File: src/rtl/uart_pkg.sv
// rtl/uart_pkg.sv - shared UART framing constants and receiver state encoding
// Holds the baud divider and data width used by both uart_send and uart_recv,
// plus the receiver state enumeration.
package uart_pkg;

    // 100 MHz / 9600 baud
    localparam int UART_CLK_DIV   = 10416;
    localparam int UART_DATA_BITS = 8;

    typedef enum logic [2:0] {
        IDLE  = 3'd0,
        START = 3'd1,
        DATA  = 3'd2,
        STOP  = 3'd3,
        BREAK = 3'd4
    } uart_state_t;

endpackage

File: src/rtl/sync_2ff.sv
// rtl/sync_2ff.sv - two-flop synchroniser for a single asynchronous bit
// Ports:
//   clk  in   sampling clock
//   rst  in   asynchronous active-high reset, both flops load RESET_VAL
//   d    in   asynchronous input
//   q    out  synchronised output, two clk cycles behind d
module sync_2ff #(
    parameter logic RESET_VAL = 1'b0
) (
    input  logic clk,
    input  logic rst,
    input  logic d,
    output logic q
);

    logic meta;

    always_ff @(posedge clk or posedge rst) begin
        if (rst) begin
            meta <= RESET_VAL;
            q    <= RESET_VAL;
        end else begin
            meta <= d;
            q    <= meta;
        end
    end

endmodule

File: src/rtl/uart_recv.sv
// rtl/uart_recv.sv - UART 8N1 receiver with mid-bit sampling and frame error flag
// Ports:
//   clk        in   system clock
//   rst        in   asynchronous active-high reset
//   rxd        in   serial line, idle high, asynchronous to clk
//   data       out  last correctly received byte, held until the next good frame
//   valid      out  one-cycle pulse, data is new in the same cycle
//   frame_err  out  one-cycle pulse, stop bit was sampled low
//   busy       out  high whenever the receiver is not idle
module uart_recv
    import uart_pkg::*;
#(
    parameter int CLK_DIV   = UART_CLK_DIV,
    parameter int DATA_BITS = UART_DATA_BITS
) (
    input  logic                 clk,
    input  logic                 rst,
    input  logic                 rxd,
    output logic [DATA_BITS-1:0] data,
    output logic                 valid,
    output logic                 frame_err,
    output logic                 busy
);

    localparam int HALF  = CLK_DIV / 2;
    localparam int BIT_W = $clog2(DATA_BITS);

    localparam logic [15:0]      HALF_LAST = 16'(HALF - 1);
    localparam logic [15:0]      BIT_LAST  = 16'(CLK_DIV - 1);
    localparam logic [BIT_W-1:0] DATA_LAST = BIT_W'(DATA_BITS - 1);

    logic                 rx_s;
    uart_state_t          state;
    logic [15:0]          cnt;
    logic [BIT_W-1:0]     bit_cnt;
    logic [DATA_BITS-1:0] shreg;

    // Line idles high, so the synchroniser resets to 1 to avoid a false start.
    sync_2ff #(
        .RESET_VAL(1'b1)
    ) u_sync (
        .clk (clk),
        .rst (rst),
        .d   (rxd),
        .q   (rx_s)
    );

    // busy is updated together with every state transition so it always
    // equals (state != IDLE) without a combinational output.
    always_ff @(posedge clk or posedge rst) begin
        if (rst) begin
            state     <= IDLE;
            cnt       <= 16'd0;
            bit_cnt   <= '0;
            shreg     <= '0;
            data      <= '0;
            valid     <= 1'b0;
            frame_err <= 1'b0;
            busy      <= 1'b0;
        end else begin
            valid     <= 1'b0;
            frame_err <= 1'b0;

            case (state)
                IDLE: begin
                    cnt <= 16'd0;
                    if (!rx_s) begin
                        state <= START;
                        busy  <= 1'b1;
                    end
                end

                START: begin
                    if (cnt == HALF_LAST) begin
                        cnt <= 16'd0;
                        if (!rx_s) begin
                            state   <= DATA;
                            bit_cnt <= '0;
                        end else begin
                            // Line went back high before mid start bit: glitch.
                            state <= IDLE;
                            busy  <= 1'b0;
                        end
                    end else begin
                        cnt <= cnt + 16'd1;
                    end
                end

                DATA: begin
                    if (cnt == BIT_LAST) begin
                        cnt   <= 16'd0;
                        shreg <= {rx_s, shreg[DATA_BITS-1:1]};
                        if (bit_cnt == DATA_LAST) begin
                            state <= STOP;
                        end else begin
                            bit_cnt <= bit_cnt + BIT_W'(1);
                        end
                    end else begin
                        cnt <= cnt + 16'd1;
                    end
                end

                STOP: begin
                    if (cnt == BIT_LAST) begin
                        cnt <= 16'd0;
                        if (rx_s) begin
                            // Returning to IDLE mid stop bit lets a start bit
                            // that follows immediately be caught.
                            data  <= shreg;
                            valid <= 1'b1;
                            state <= IDLE;
                            busy  <= 1'b0;
                        end else begin
                            frame_err <= 1'b1;
                            state     <= BREAK;
                        end
                    end else begin
                        cnt <= cnt + 16'd1;
                    end
                end

                BREAK: begin
                    // A held-low line must go high before a new frame can start.
                    if (rx_s) begin
                        cnt   <= 16'd0;
                        state <= IDLE;
                        busy  <= 1'b0;
                    end else begin
                        cnt <= cnt + 16'd1;
                    end
                end

                default: begin
                    cnt   <= 16'd0;
                    state <= IDLE;
                    busy  <= 1'b0;
                end
            endcase
        end
    end

endmodule

File: config.mk
export PLATFORM = asap7
export DESIGN_NAME = uart_recv
export DESIGN_NICKNAME = d
export VERILOG_FILES = /design/src/rtl/uart_pkg.sv /design/src/rtl/sync_2ff.sv /design/src/rtl/uart_recv.sv
export SDC_FILE = /design/constraint.sdc
export NUM_CORES = 1
export LEC_CHECK = 0
export BUFFER_PORTS_ARGS = -buffer_cell BUFx4_ASAP7_75t_R
export CAP_MARGIN = 20
export CELL_PAD_IN_SITES_DETAIL_PLACEMENT = 0
export CELL_PAD_IN_SITES_GLOBAL_PLACEMENT = 1
export CORE_ASPECT_RATIO = 1.25
export CORE_MARGIN = 1.2
export CORE_UTILIZATION = 40
export CORNER = WC
export DETAILED_ROUTE_END_ITERATION = 10
export GPL_TIMING_DRIVEN = 0
export PLACE_DENSITY_LB_ADDON = 0.1
export SLEW_MARGIN = 10
export SYNTH_ARGS = -nofsm -noshare
export SYNTH_HDL_FRONTEND = slang
export SYNTH_HIERARCHICAL = 1
export SYNTH_MINIMUM_KEEP_SIZE = 0
export SYNTH_SLANG_ARGS = --single-unit
File: constraint.sdc
# times in ps, capacitances in fF
create_clock -name clk -period 1360 [get_ports clk]
set_clock_uncertainty 15 [all_clocks]
set_input_delay 272 -clock clk [delete_from_list [all_inputs] [get_ports clk]]
set_output_delay 272 -clock clk [all_outputs]
set_load 2 [all_outputs]
Yosys cells after proc, flatten, opt, wreduce, memory -nomap -nowiden
Cells that the tools add are included.

cells by class
  bitwise gates (word level) = 1
  reduce and logical (&&, ||, !) cells = 8
  equality and inequality tests = 15
  $add $sub $neg = 2
  multiplexer cells = 29

operators by type and width
  operator                                          number
  2-to-1 mux 16 bit                                 3
  one-hot mux 16 bit (3 select lines)               1
  2-to-1 mux 3 bit                                  11
  adder 16 x 1 -> 16 bit (second input constant)    1
  == test 16 x 13 -> 1 bit (second input constant)  1
  == test 16 x 14 -> 1 bit (second input constant)  1
  one-hot mux 3 bit (5 select lines)                1
  != test 2 bit (second input constant)             7
  2-to-1 mux 1 bit                                  10
  == test 3 x 2 -> 1 bit (second input constant)    2
  == test 3 bit (second input constant)             2
  one-hot mux 3 bit (2 select lines)                1
  AND reduction 6 bit                               1
  one-hot mux 1 bit (5 select lines)                1
  AND reduction 5 bit                               1
  AND reduction 4 bit                               1
  adder 3 x 1 -> 3 bit (second input constant)      1
  == test 3 x 1 -> 1 bit (second input constant)    1
  zero test 3 bit                                   1
  AND reduction 3 bit                               1
  2-to-1 mux 2 bit                                  1
  != test 2 x 1 -> 1 bit (second input constant)    1
  AND reduction 2 bit                               1
  nonzero test 2 bit                                1
  2 further kinds                                   2

storage, ports and cells
  register bits = 43
  input port bits = 3
  logic and storage cells = 65
  output and inout bits = 11

Longest topological paths before layout
Gate-level depths: netlist of the first run.

  depth in word-level cells = 4
  gate-level depth with buffers = 7
  depth with buffers taken out = 6

Modules after synthesis
Netlist of the first run, hierarchy kept.

by module, submodules not included
  module     area an instance (um2)  sequential area each (um2)  instances  cells an instance
  uart_recv  31.916                  15.542                      1          222
  sync_2ff   1.021                   0.758                       1          6

Least setup slack after synthesis of the first run
No wires, ideal clock.

  kind = register to register
  start = reg cnt[0]
  end = reg cnt[15]
  cell stages (with the launch flop) = 6
  buffers on the path = 0
  period minus slack after synthesis = 523.0 ps
  required time = 1,311.2 ps
  setup time = 33.8 ps
  arrival time = 474.2 ps
  path slack = 837.0 ps
  cell sequence = DFFASRHQNx1 > OR5x1 > OR5x1 > OR5x1 > XOR2x2 > AND2x2

between the ends
  cells in the longest elaborated chain, start to end = 3
  elaborated cells on any way between the ends = 7
  classes of those cells = add/sub: 1; eq/ne: 2; mux: 4

RTL lines
  what                                                  line              RTL
  start, declared                                       uart_recv.sv:34   logic [15:0] cnt;
  start signal, assigned                                uart_recv.sv:85   cnt <= cnt + 16'd1;
  start signal, assigned                                uart_recv.sv:99   cnt <= cnt + 16'd1;
  start signal, assigned                                uart_recv.sv:118  cnt <= cnt + 16'd1;
  adder 16 x 1 -> 16 bit, or another cell as far along  -
  2-to-1 mux 16 bit, on equally long branches           -
  one-hot mux 16 bit (3 select lines) *                 uart_recv.sv:64   case (state)

Mark *: on every way between the ends. The rest lies on a longest branch, timed or not.
A chain may end at the register's enable or synchronous reset.

Worst setup path in the final report of the first run
  start = reg cnt[0]
  end = reg data[6]

between the ends
  cells in the longest elaborated chain, start to end = 2

RTL lines
  what                           line              RTL
  == test 16 x 14 -> 1 bit       uart_recv.sv:104  if (cnt == BIT_LAST) begin
  AND reduction 3 bit (no line)  -
  end signal, assigned           uart_recv.sv:109  data <= shreg;
  end, declared                  uart_recv.sv:19   output logic [DATA_BITS-1:0] data,

No other way between the ends.

==> run_summary.xml, run 1 <==
<?xml version="1.0" encoding="UTF-8"?>
<metrics>
  <group name="setup_path">
    <metric name="crit_path_end_kind" unit="">flip-flop</metric>
    <metric name="crit_path_frequent_cell" unit="">OR5x1_ASAP7_75t_R</metric>
    <metric name="required_time_at_the_worst_slack_endpoint" unit="ps">1399</metric>
    <metric name="critical_path.startpoint" unit="">cnt[0]</metric>
    <metric name="worstSetupPathType" unit="">flip-flop to flip-flop</metric>
    <metric name="critical_path.endpoint" unit="">data[6]</metric>
    <metric name="reg2reg_slack" unit="ps">796</metric>
    <metric name="worst_path_max_delay_cell" unit="">DFFASRHQNx1_ASAP7_75t_R</metric>
    <metric name="crit_path_cell_trace" unit="">OR4x1 &gt; OR5x1 &gt; BUFx3 &gt; OR5x1 &gt; AND2x2 &gt; AOI21x1</metric>
    <metric name="worstRegToRegCells" unit="">6</metric>
    <metric name="critPathLaunchType" unit="">flip-flop</metric>
    <metric name="worst-path-max-fanout" unit="">8</metric>
    <metric name="crit-reg2reg-launch" unit="">cnt[0]</metric>
    <metric name="worst-endpoint-arrival" unit="ps">602</metric>
    <metric name="crit-reg2reg-capture" unit="">data[6]</metric>
    <metric name="critical_path.max_stage_delay" unit="ps">137</metric>
  </group>
  <group name="detailed_routing">
    <metric name="dr_total_vias" unit="">2162</metric>
    <metric name="first_pass_iters" unit="">4</metric>
    <metric name="detail_route.vias_per_cell" unit="">5.91</metric>
    <metric name="detailedRoute.firstIterationViolations" unit="">20</metric>
    <metric name="drt-total-wl" unit="um">537</metric>
    <metric name="routed_antenna_nets" unit="">0</metric>
    <metric name="routed_wire_length_per_instance" unit="um">1.47</metric>
    <metric name="number_of_remaining_drc_errors" unit="">0</metric>
  </group>
  <group name="power">
    <metric name="irDropWorstVdd" unit="mV">0.335</metric>
    <metric name="power.density" unit="nW/um^2">927</metric>
    <metric name="leakage" unit="uW">0.438</metric>
  </group>
  <group name="cts">
    <metric name="clock_latency" unit="ps">83</metric>
    <metric name="clk_root_buffer_cell" unit="">BUFx2_ASAP7_75t_R</metric>
    <metric name="worst_setup_hold_path_clk_slew" unit="ps">60</metric>
    <metric name="clkSinkCount" unit="">43</metric>
    <metric name="tritoncts" unit="">done</metric>
    <metric name="cts_setup_buffers" unit="">0</metric>
    <metric name="cts_inserted_buffers" unit="">5</metric>
    <metric name="cts-root-to-sink-buffers" unit="">2</metric>
    <metric name="cts_hold_buf" unit="">0</metric>
    <metric name="cts_repair_resize_count" unit="">0</metric>
    <metric name="cts_htree_levels" unit="">2</metric>
  </group>
  <group name="sta">
    <metric name="rsz0062_at_grt" unit="">no</metric>
    <metric name="timing.final.crit_period" unit="ps">564</metric>
    <metric name="transition_time_at_the_pin_with_the_least_slew_margin" unit="ps">103</metric>
    <metric name="max_freq" unit="MHz">1770</metric>
    <metric name="setup_viol_count_final" unit="">0</metric>
    <metric name="layout_worst_path_cycle_share" unit="%">41.4</metric>
    <metric name="max_slew_margin" unit="%">68.0</metric>
    <metric name="tns" unit="ps">0</metric>
    <metric name="final-hold-violation-count" unit="">0</metric>
    <metric name="timing.final.max_slew_violations" unit="">0</metric>
  </group>
  <group name="floorplanning">
    <metric name="effective_utilization_at_floorplan" unit="%">41.0</metric>
    <metric name="die-area" unit="sq um">132</metric>
    <metric name="core_area" unit="sq um">80.4</metric>
    <metric name="die_height" unit="um">12.5</metric>
    <metric name="fp.dieW" unit="um">10.5</metric>
    <metric name="boundaryPins" unit="">14</metric>
    <metric name="row_count" unit="">37</metric>
  </group>
  <group name="status">
    <metric name="result_of_the_run" unit="">finished clean</metric>
  </group>
  <group name="grt">
    <metric name="grt_pass1_wl" unit="um">938</metric>
    <metric name="grt_start_max_net_pins" unit="">18</metric>
    <metric name="grt.overflow.total" unit="">0</metric>
    <metric name="first_global_vias" unit="">1995</metric>
    <metric name="all_layer_gr_usage" unit="%">5.40</metric>
  </group>
  <group name="synthesis">
    <metric name="synth_top_area_share" unit="%">49.5</metric>
    <metric name="synth.distinct_cells" unit="">27</metric>
    <metric name="postSynth.topFlopCell" unit="">DFFASRHQNx1_ASAP7_75t_R</metric>
    <metric name="yosysMostFrequentCell" unit="">DFFASRHQNx1_ASAP7_75t_R</metric>
    <metric name="synth-warning-count" unit="">33</metric>
    <metric name="seq_cells_post_synth" unit="">43</metric>
    <metric name="post_synth_main_area_contributors" unit="">DFFASRHQNx1_ASAP7_75t_R, AND2x2_ASAP7_75t_R, AND3x1_ASAP7_75t_R</metric>
    <metric name="syn_area_per_cell" unit="sq um">0.144</metric>
    <metric name="yosysSeqAreaShare" unit="%">49.5</metric>
    <metric name="postSynthCellCount" unit="">228</metric>
    <metric name="post_synthesis_cell_area" unit="sq um">32.9</metric>
    <metric name="synth.top_cells.by_count" unit="">DFFASRHQNx1_ASAP7_75t_R, INVx1_ASAP7_75t_R, AND2x2_ASAP7_75t_R, AND3x1_ASAP7_75t_R</metric>
    <metric name="synth_area_leader_cell" unit="">DFFASRHQNx1_ASAP7_75t_R</metric>
    <metric name="proportion_of_synthesized_flip_flops_having_asynchronous_set_or_reset" unit="%">100</metric>
  </group>
  <group name="placement">
    <metric name="gp_congestion" unit="">0.507</metric>
    <metric name="area_after_detailed_placement" unit="sq um">38.6</metric>
    <metric name="detail_placement_hpwl" unit="um">407</metric>
    <metric name="io_buffer_count" unit="">13</metric>
  </group>
  <group name="final_layout">
    <metric name="area_growth" unit="%">19.7</metric>
    <metric name="nets" unit="">294</metric>
    <metric name="fillCellCount" unit="">461</metric>
    <metric name="final_area" unit="sq um">39.4</metric>
    <metric name="drive_gt1_share" unit="%">24.7</metric>
    <metric name="insertedDiodeCount" unit="">0</metric>
  </group>
  <group name="run">
    <metric name="cap_violations" unit="">0</metric>
  </group>
  <group name="hold_path">
    <metric name="holdCritPathClass" unit="">flip-flop to flip-flop</metric>
  </group>
</metrics>
==> flip-flops by register name, indices dropped and copies added (netlist names) <==
| signal | cells |
|---|---|
| bit_cnt | 3 |
| u_sync/meta | 1 |
| u_sync/q | 1 |
| busy | 1 |
| frame_err | 1 |
| shreg | 8 |
| cnt | 16 |
| valid | 1 |
| state | 3 |
| data | 8 |
==> worst min-delay path by stage <==
| stage | startpoint | endpoint | slack (ps) | cells after the start |
|---|---|---|---|---|
| 6_report | u_sync/meta | u_sync/q | 60 | 1 |
| 5_1_grt | u_sync/meta | u_sync/q | 63 | 1 |
| 4_1_cts | u_sync/meta | u_sync/q | 59 | 1 |
| 3_5_place_dp | u_sync/meta | u_sync/q | 61 | 1 |
| 3_3_place_gp | u_sync/meta | u_sync/q | 61 | 1 |
| 2_1_floorplan | u_sync/meta | u_sync/q | 59 | 1 |
==> cells by family (layout without fill, tap and decap cells) <==
group,Yosys count,after routing,synth area share (%)
AND/OR/NAND/NOR,108,108,31.1
flip-flops,43,43,49.5
buffers and inverters,38,61,6.11
AO/OA/AOI/OAI,35,35,12.1
other,2,43,0.266
XOR/XNOR,2,2,0.974
==> worst max-delay path: cells and delay by family (launching register included) <==
| kind | cells | cell delay, ps |
|---|---|---|
| AO/OA/AOI/OAI | 1 | 18 |
| buffers and inverters | 1 | 39 |
| flip-flops | 1 | 137 |
| AND/OR/NAND/NOR | 4 | 324 |
==> metrics by stage <==
stage                     hold WS [ps]  util (%)  cells  setup slack (ps)  total power (uW)
after floorplan                   59.3         -    269               837              19.4
after global placement            60.6      47.5    356               790              19.8
after detailed placement          60.9      48.0    358               801              20.1
after CTS                         59.5      49.0    366               794              37.1
after global routing              63.1      49.0    366               780              38.1
final                             59.7      49.0    366               796              36.6
==> layer usage <==
layer	wire length (um)	vias to the layer above	GRT usage [%]
M1	-	858	-
M2	214	1214	11.7
M3	281	75	11.1
M4	27	15	1.68
M5	13	0	1.72
M6	0	0	0
M7	0	-	0
==> where the power goes <==
| part | total [uW] | internal (uW) | switching (uW) |
|---|---|---|---|
| clock network | 17.1 | 7.56 | 9.50 |
| logic | 2.42 | 0.525 | 1.55 |
| registers | 17.1 | 16.9 | 0.0503 |
==> layout by cell type, fill, tap and decap left out, types with 2 or more instances in the layout <==
| cell type | instances |
|---|---|
| DFFASRHQNx1_ASAP7_75t_R | 43 |
| TIEHIx1_ASAP7_75t_R | 43 |
| INVx1_ASAP7_75t_R | 28 |
| AND2x2_ASAP7_75t_R | 25 |
| AND3x1_ASAP7_75t_R | 24 |
| AOI21x1_ASAP7_75t_R | 16 |
| NAND2x1_ASAP7_75t_R | 16 |
| BUFx4_ASAP7_75t_R | 13 |
| BUFx2_ASAP7_75t_R | 9 |
| OR3x1_ASAP7_75t_R | 9 |
| OR4x1_ASAP7_75t_R | 8 |
| OR5x1_ASAP7_75t_R | 8 |
| AO21x1_ASAP7_75t_R | 8 |
| AND4x1_ASAP7_75t_R | 5 |
| OA21x2_ASAP7_75t_R | 5 |
| INVx3_ASAP7_75t_R | 4 |
| NOR2x1_ASAP7_75t_R | 3 |
| OAI21x1_ASAP7_75t_R | 3 |
| OR2x2_ASAP7_75t_R | 3 |
| NAND3x1_ASAP7_75t_R | 2 |
| NOR3x1_ASAP7_75t_R | 2 |
| OA31x2_ASAP7_75t_R | 2 |
| AND5x1_ASAP7_75t_R | 2 |
| BUFx6f_ASAP7_75t_R | 2 |
| XOR2x2_ASAP7_75t_R | 2 |
==> layout make-up <==
class	count	area (sq um)	share of cell area, %
inverter	32	1.50	3.81
clock buffer	7	0.744	1.89
multi-input combinational	145	14.5	36.9
clock inverter	1	0.0729	0.185
tie	43	1.88	4.77
buffer	6	0.525	1.33
timing repair buffer	15	1.71	4.33
tap	74	2.16	5.47
sequential	43	16.3	41.3
Power figures use the tool's default switching activity.
==> inputs of run 2 (changes only) <==
--- a/config.mk
+++ b/config.mk
@@ -5,6 +5,7 @@
 export SDC_FILE = /design/constraint.sdc
 export NUM_CORES = 1
 export LEC_CHECK = 0
+export ABC_AREA = 1
 export BUFFER_PORTS_ARGS = -buffer_cell BUFx4_ASAP7_75t_R
 export CAP_MARGIN = 20
 export CELL_PAD_IN_SITES_DETAIL_PLACEMENT = 0
==> constraint.sdc (replaced) <==
# times in ps, capacitances in fF
create_clock -name clk -period 470 [get_ports clk]
set_clock_uncertainty 15 [all_clocks]
set_input_delay 94 -clock clk [delete_from_list [all_inputs] [get_ports clk]]
set_output_delay 94 -clock clk [all_outputs]
set_load 2 [all_outputs]
==> run_summary.xml, run 2 <==
<?xml version="1.0" encoding="UTF-8"?>
<metrics>
  <group name="final_layout">
    <metric name="drive_gt1_share" unit="%">24.4</metric>
    <metric name="fillCellCount" unit="">502</metric>
    <metric name="nets" unit="">334</metric>
    <metric name="insertedDiodeCount" unit="">0</metric>
    <metric name="registers.top_by_ff_count" unit="">cnt</metric>
    <metric name="area_growth" unit="%">21.5</metric>
    <metric name="layout_common_cells" unit="">NAND2x1_ASAP7_75t_R, DFFASRHQNx1_ASAP7_75t_R, TIEHIx1_ASAP7_75t_R</metric>
    <metric name="ff_latch_area" unit="sq um">16.3</metric>
    <metric name="multi_input_combinational_cell_area" unit="sq um">16.7</metric>
    <metric name="biggestRegsByFlops" unit="">cnt (16), data (8), shreg (8)</metric>
    <metric name="flip_flop_count_of_the_largest_register_after_layout" unit="">16</metric>
  </group>
  <group name="hold_path">
    <metric name="holdCritPathClass" unit="">input port to asynchronous set/reset pin</metric>
  </group>
  <group name="sta">
    <metric name="setup_viol_count_final" unit="">0</metric>
    <metric name="transition_time_at_the_pin_with_the_least_slew_margin" unit="ps">112</metric>
    <metric name="timing.final.crit_period" unit="ps">447</metric>
    <metric name="max_freq" unit="MHz">2240</metric>
    <metric name="rsz0062_at_grt" unit="">no</metric>
    <metric name="timing.final.max_slew_violations" unit="">0</metric>
    <metric name="final-hold-violation-count" unit="">0</metric>
    <metric name="max_slew_margin" unit="%">65.0</metric>
    <metric name="layout_worst_path_cycle_share" unit="%">95.2</metric>
    <metric name="final.hold.worst_slack" unit="ps">17.5</metric>
  </group>
  <group name="power">
    <metric name="irDropWorstVdd" unit="mV">0.945</metric>
    <metric name="pwr-share-seq" unit="%">46.8</metric>
    <metric name="power.switching_fraction" unit="%">30.4</metric>
    <metric name="leakage" unit="uW">0.503</metric>
    <metric name="combinationalPowerShare" unit="%">6.4</metric>
    <metric name="clock_network_fraction_of_design_power" unit="%">46.8</metric>
    <metric name="p_int" unit="uW">72.6</metric>
    <metric name="report.power.total" unit="uW">105</metric>
    <metric name="p_switching" unit="uW">32.0</metric>
    <metric name="power.density" unit="nW/um^2">2420</metric>
  </group>
  <group name="cts">
    <metric name="cts_inserted_buffers" unit="">5</metric>
    <metric name="clkSinkCount" unit="">43</metric>
    <metric name="clock_latency" unit="ps">83</metric>
    <metric name="tritoncts" unit="">done</metric>
    <metric name="clk_root_buffer_cell" unit="">BUFx2_ASAP7_75t_R</metric>
    <metric name="cts_htree_levels" unit="">2</metric>
    <metric name="cts-root-to-sink-buffers" unit="">2</metric>
    <metric name="worst_setup_hold_path_clk_slew" unit="ps">60</metric>
  </group>
  <group name="setup_path">
    <metric name="critPathLaunchType" unit="">flip-flop</metric>
    <metric name="required_time_at_the_worst_slack_endpoint" unit="ps">507</metric>
    <metric name="reg2reg_slack" unit="ps">23</metric>
    <metric name="critical_path.startpoint" unit="">cnt[7]</metric>
    <metric name="worst-endpoint-arrival" unit="ps">484</metric>
    <metric name="crit-reg2reg-launch" unit="">cnt[7]</metric>
    <metric name="crit_path_end_kind" unit="">flip-flop</metric>
    <metric name="worstSetupPathType" unit="">flip-flop to flip-flop</metric>
    <metric name="worst-path-max-fanout" unit="">10</metric>
  </group>
  <group name="floorplanning">
    <metric name="row_count" unit="">38</metric>
    <metric name="die-area" unit="sq um">141</metric>
    <metric name="core_area" unit="sq um">85.9</metric>
    <metric name="fp.dieW" unit="um">10.8</metric>
    <metric name="boundaryPins" unit="">14</metric>
    <metric name="die_height" unit="um">13.0</metric>
    <metric name="effective_utilization_at_floorplan" unit="%">41.6</metric>
  </group>
  <group name="detailed_routing">
    <metric name="routed_antenna_nets" unit="">0</metric>
    <metric name="routed_wire_length_per_instance" unit="um">1.34</metric>
    <metric name="detailedRoute.firstIterationViolations" unit="">17</metric>
    <metric name="first_pass_iters" unit="">2</metric>
    <metric name="detail_route.vias_per_cell" unit="">5.31</metric>
    <metric name="number_of_remaining_drc_errors" unit="">0</metric>
    <metric name="dr_total_vias" unit="">2166</metric>
    <metric name="drt-total-wl" unit="um">545</metric>
  </group>
  <group name="synthesis">
    <metric name="postSynthCellCount" unit="">255</metric>
    <metric name="synth_top_area_share" unit="%">45.7</metric>
    <metric name="synth-warning-count" unit="">33</metric>
    <metric name="syn_area_per_cell" unit="sq um">0.140</metric>
    <metric name="seq_cells_post_synth" unit="">43</metric>
    <metric name="post_synth_main_area_contributors" unit="">DFFASRHQNx1_ASAP7_75t_R, NAND2x1_ASAP7_75t_R, OAI21x1_ASAP7_75t_R</metric>
    <metric name="proportion_of_synthesized_flip_flops_having_asynchronous_set_or_reset" unit="%">100</metric>
    <metric name="postSynth.topFlopCell" unit="">DFFASRHQNx1_ASAP7_75t_R</metric>
    <metric name="yosysSeqAreaShare" unit="%">45.7</metric>
    <metric name="synth.distinct_cells" unit="">26</metric>
    <metric name="synth_area_leader_cell" unit="">DFFASRHQNx1_ASAP7_75t_R</metric>
    <metric name="post_synthesis_cell_area" unit="sq um">35.7</metric>
    <metric name="synth.top_cells.by_count" unit="">DFFASRHQNx1_ASAP7_75t_R, NAND2x1_ASAP7_75t_R, INVx1_ASAP7_75t_R, OAI21x1_ASAP7_75t_R, NOR2x1_ASAP7_75t_R</metric>
  </group>
  <group name="grt">
    <metric name="grt_start_max_net_pins" unit="">18</metric>
    <metric name="all_layer_gr_usage" unit="%">5.17</metric>
    <metric name="grt.overflow.total" unit="">0</metric>
    <metric name="first_global_vias" unit="">2214</metric>
    <metric name="grt_pass1_wl" unit="um">958</metric>
  </group>
  <group name="placement">
    <metric name="gp_congestion" unit="">0.523</metric>
    <metric name="io_buffer_count" unit="">13</metric>
    <metric name="detail_placement_hpwl" unit="um">424</metric>
  </group>
  <group name="run">
    <metric name="cap_violations" unit="">0</metric>
  </group>
  <group name="status">
    <metric name="result_of_the_run" unit="">finished clean</metric>
  </group>
</metrics>
==> run 2: cell types whose count changed after synthesis, moves of 5 or more <==
cell	before	now
AND2x2_ASAP7_75t_R	25	11
NOR2x1_ASAP7_75t_R	3	23
OR5x1_ASAP7_75t_R	8	0
NAND2x1_ASAP7_75t_R	16	43
OAI21x1_ASAP7_75t_R	3	26
AND3x1_ASAP7_75t_R	24	16
AOI21x1_ASAP7_75t_R	16	2
NOR2x2_ASAP7_75t_R	0	6
OR4x1_ASAP7_75t_R	8	0
INVx2_ASAP7_75t_R	0	5
==> run 2: critical path, cell delays in order (launching register included) <==
cell and delay [ps]:
DFFASRHQNx1_ASAP7_75t_R 136, NAND2x1_ASAP7_75t_R 43, NOR2x1_ASAP7_75t_R 24, NAND2x1_ASAP7_75t_R 26, OAI21x1_ASAP7_75t_R 45, NAND3x2_ASAP7_75t_R 51, BUFx6f_ASAP7_75t_R 43, OAI21x1_ASAP7_75t_R 19
OAI21x1_ASAP7_75t_R 14
==> run 2: cell type report <==
cell class | instances | area share (%)
inverter | 42 | 4.77
sequential | 43 | 37.6
timing repair buffer | 28 | 6.49
clock buffer | 7 | 1.71
tie | 43 | 4.34
tap | 76 | 5.11
clock inverter | 1 | 0.168
buffer | 5 | 1.41
multi-input combinational | 163 | 38.4
==> run 2: kinds of logic (layout without fill, tap and decap cells) <==
family                    Yosys count  in the layout  synth area share [%]
AOI/OAI and AO/OA                  41             41                  12.7
buffers and inverters              47             83                  7.43
other                               2             43                 0.245
and+or+nand+nor                   117            117                  31.7
xor gates and xnor gates            5              5                  2.25
DFF                                43             43                  45.7
==> run 2: path summary, 6_finish.rpt <==
check / end / cells past startpoint
worst min register to register: u_sync/q / 1
worst max register to register: state[1] / 8
max in group asynchronous: shreg[1] / 5
min in group clk: u_sync/meta / 2
worst min-delay path: u_sync/meta / 3
worst max-delay path: state[1] / 8
==> run 2: per-stage QoR <==
step	instances	area (sq um)	utilization, %	setup slack [ps]	setup TNS (ps)
after floorplan	296	37.5	-	38.5	0
after global placement	385	41.0	47.8	-3.75	-7.32
after detailed placement	387	41.5	48.3	-3.25	-5.92
after CTS	400	42.8	49.8	8.43	0
after global routing	408	43.4	50.5	1.01	0
final	408	43.4	50.5	22.8	0
==> run 2: timing repair <==
item                                    in CTS  in global routing
endpoints found under the setup margin       3                 12
hold endpoints to repair                     3                  0
resized for setup                            1                  0
gates cloned                                 0                  0
hold buffers                                 2                  0
setup buffers                                3                  8
==> run 2: layer usage <==
metal  GRT usage [%]  vias up  wire [um]
M5              1.69        0         12
M1                 -      900          -
M6                 0        0          0
M4              1.31        9         21
M3              11.5       60        293
M7                 0        -          0
M2              10.6     1197        217
==> run 2: power by group through the flow <==
stage	clock [uW]	combinational [uW]	sequential [uW]
after global placement	0	5.55	50.9
after global routing	53.2	7.33	49.2
after CTS	51.3	6.72	49.2
final	49.1	6.75	49.2
after floorplan	0	4.61	50.9
after detailed placement	0	6.49	50.9
==> inputs of run 3 (changes only) <==
--- a/config.mk
+++ b/config.mk
@@ -17,6 +17,7 @@
 export DETAILED_ROUTE_END_ITERATION = 10
 export GPL_TIMING_DRIVEN = 0
 export PLACE_DENSITY_LB_ADDON = 0.1
+export RECOVER_POWER = 100
 export SLEW_MARGIN = 10
 export SYNTH_ARGS = -nofsm -noshare
 export SYNTH_HDL_FRONTEND = slang
==> constraint.sdc (replaced) <==
# times in ps, capacitances in fF
create_clock -name clk -period 400 [get_ports clk]
set_clock_uncertainty 15 [all_clocks]
set_input_delay 80 -clock clk [delete_from_list [all_inputs] [get_ports clk]]
set_output_delay 80 -clock clk [all_outputs]
set_load 2 [all_outputs]
==> run_summary.xml, run 3 (same netlist as run 2, synthesis figures left out) <==
<?xml version="1.0" encoding="UTF-8"?>
<metrics>
  <group name="grt">
    <metric name="first_global_vias" unit="">2396</metric>
    <metric name="grt_pass1_wl" unit="um">1070</metric>
    <metric name="grt.overflow.total" unit="">0</metric>
    <metric name="grt_start_max_net_pins" unit="">18</metric>
    <metric name="all_layer_gr_usage" unit="%">5.86</metric>
  </group>
  <group name="detailed_routing">
    <metric name="detailedRoute.firstIterationViolations" unit="">58</metric>
    <metric name="number_of_remaining_drc_errors" unit="">0</metric>
    <metric name="dr_total_vias" unit="">2389</metric>
    <metric name="detail_route.vias_per_cell" unit="">5.32</metric>
    <metric name="first_pass_iters" unit="">3</metric>
    <metric name="drt-total-wl" unit="um">614</metric>
    <metric name="routed_wire_length_per_instance" unit="um">1.37</metric>
    <metric name="routed_antenna_nets" unit="">0</metric>
  </group>
  <group name="status">
    <metric name="violations" unit="">negative setup slack</metric>
    <metric name="result_of_the_run" unit="">finished, violations left</metric>
  </group>
  <group name="sta">
    <metric name="transition_time_at_the_pin_with_the_least_slew_margin" unit="ps">159</metric>
    <metric name="timing.final.crit_period" unit="ps">427</metric>
    <metric name="setup_slack" unit="ps">-27.3</metric>
    <metric name="tns" unit="ps">-506</metric>
    <metric name="final-hold-violation-count" unit="">0</metric>
    <metric name="timing.final.max_slew_violations" unit="">0</metric>
    <metric name="max_freq" unit="MHz">2340</metric>
    <metric name="layout_worst_path_cycle_share" unit="%">107</metric>
    <metric name="setup_viol_count_final" unit="">32</metric>
    <metric name="max_slew_margin" unit="%">50.3</metric>
    <metric name="rsz0062_at_grt" unit="">yes</metric>
  </group>
  <group name="power">
    <metric name="power.switching_fraction" unit="%">30.0</metric>
    <metric name="clock_network_fraction_of_design_power" unit="%">46.0</metric>
    <metric name="p_int" unit="uW">83.8</metric>
    <metric name="combinationalPowerShare" unit="%">6.1</metric>
    <metric name="irDropWorstVdd" unit="mV">1.67</metric>
    <metric name="leakage" unit="uW">0.633</metric>
    <metric name="p_switching" unit="uW">36.2</metric>
    <metric name="power.density" unit="nW/um^2">2520</metric>
    <metric name="pwr-share-seq" unit="%">47.9</metric>
  </group>
  <group name="cts">
    <metric name="clk_root_buffer_cell" unit="">BUFx2_ASAP7_75t_R</metric>
    <metric name="tritoncts" unit="">done</metric>
    <metric name="cts_inserted_buffers" unit="">5</metric>
    <metric name="clock_latency" unit="ps">83</metric>
    <metric name="cts-root-to-sink-buffers" unit="">2</metric>
    <metric name="worst_setup_hold_path_clk_slew" unit="ps">59</metric>
    <metric name="cts_htree_levels" unit="">2</metric>
    <metric name="clkSinkCount" unit="">43</metric>
  </group>
  <group name="hold_path">
    <metric name="holdCritPathClass" unit="">input port to flip-flop</metric>
    <metric name="worst_hold_startpoint" unit="">rxd</metric>
  </group>
  <group name="placement">
    <metric name="dp_worst_setup_slack" unit="ps">-72.5</metric>
    <metric name="gp_congestion" unit="">0.527</metric>
    <metric name="io_buffer_count" unit="">13</metric>
    <metric name="detail_placement_hpwl" unit="um">436</metric>
  </group>
  <group name="floorplanning">
    <metric name="fp.dieW" unit="um">10.8</metric>
    <metric name="boundaryPins" unit="">14</metric>
    <metric name="die_height" unit="um">13.0</metric>
    <metric name="row_count" unit="">38</metric>
    <metric name="die-area" unit="sq um">141</metric>
    <metric name="effective_utilization_at_floorplan" unit="%">41.6</metric>
    <metric name="core_area" unit="sq um">85.9</metric>
  </group>
  <group name="final_layout">
    <metric name="drive_gt1_share" unit="%">35.7</metric>
    <metric name="registers.top_by_ff_count" unit="">cnt</metric>
    <metric name="nets" unit="">376</metric>
    <metric name="insertedDiodeCount" unit="">0</metric>
    <metric name="biggestRegsByFlops" unit="">cnt (16), data (8), shreg (8)</metric>
    <metric name="flip_flop_count_of_the_largest_register_after_layout" unit="">16</metric>
    <metric name="layout_common_cells" unit="">DFFASRHQNx1_ASAP7_75t_R, TIEHIx1_ASAP7_75t_R, NAND2x1_ASAP7_75t_R</metric>
    <metric name="area_growth" unit="%">33.9</metric>
  </group>
  <group name="setup_path">
    <metric name="critical_path.startpoint" unit="">cnt[6]</metric>
    <metric name="worst-endpoint-arrival" unit="ps">466</metric>
    <metric name="critPathLaunchType" unit="">flip-flop</metric>
    <metric name="worstSetupPathType" unit="">flip-flop to flip-flop</metric>
    <metric name="crit_path_end_kind" unit="">flip-flop</metric>
    <metric name="crit_path_cell_trace" unit="">BUFx3 &gt; INVx3 &gt; NAND2x2 &gt; NOR2x1 &gt; NAND2x1 &gt; OAI21x1 &gt; BUFx2 &gt; BUFx3 &gt; NAND3x1 &gt; OAI21x1</metric>
    <metric name="worst-path-max-fanout" unit="">4</metric>
    <metric name="critical_path.max_stage_delay" unit="ps">108</metric>
    <metric name="timing.critical_path.max_delay_family" unit="">buffers and inverters</metric>
    <metric name="crit-reg2reg-launch" unit="">cnt[6]</metric>
    <metric name="worstPathBufferInverterCount" unit="">4</metric>
    <metric name="required_time_at_the_worst_slack_endpoint" unit="ps">438</metric>
    <metric name="worst_path_max_delay_cell" unit="">DFFASRHQNx1_ASAP7_75t_R</metric>
  </group>
  <group name="run">
    <metric name="cap_violations" unit="">0</metric>
  </group>
</metrics>
[run 3: metal layers]
metal  GRT usage, %  routed length [um]
M2             11.3                 226
M3             13.8                 353
M4             1.48                  23
M5             1.63                  11
M6                0                   0
M7                0                   0
[run 3: power by group through the flow]
stage	clock [uW]	combinational [uW]	sequential, uW
6_report	55.5	7.30	57.8
4_1_cts	57.1	8.14	57.8
2_1_floorplan	0	5.37	59.8
3_3_place_gp	0	6.47	59.8
5_1_grt	60.2	8.00	57.8
3_5_place_dp	0	7.58	59.8
[run 3: worst paths after layout]
check	endpoint	slack [ps]	cells after the start
worst max-delay path	state[1]	-27	10
worst min-delay path	u_sync/meta	11	2
worst max register to register	state[1]	-27	10
worst min register to register	u_sync/q	59	1
max in group asynchronous	shreg[6]	86	5
min in group asynchronous	u_sync/meta	40	4
[run 3: cell type report]
class | instances | area [sq um]
Fill cell | 503 | 38.1
Multi-Input combinational cell | 164 | 17.5
Sequential cell | 43 | 16.3
Timing Repair Buffer | 69 | 6.09
Tap cell | 76 | 2.22
Inverter | 42 | 2.20
Tie cell | 43 | 1.88
Buffer | 5 | 0.846
Clock buffer | 7 | 0.744
[run 3: per-stage QoR]
stage	std cells	total power (uW)	util (%)	cell area, sq um	hold slack, ps
global route	449	126	55.6	47.8	0.421
finish	449	121	55.6	47.8	10.9
floorplan	296	65.2	-	37.9	31.4
CTS	445	123	55.3	47.5	6.63
detailed placement	387	67.4	48.8	41.9	60.9
global placement	385	66.3	48.2	41.4	59.6
[run 3: timing repair]
action                                 CTS  global route
hold buffers                             3             0
cloned                                   3             0
setup buffers                           45             4
gates resized for setup                 24            10
endpoints found under the hold margin    5             0
setup endpoints to repair               40            39
pin swaps                               17            12
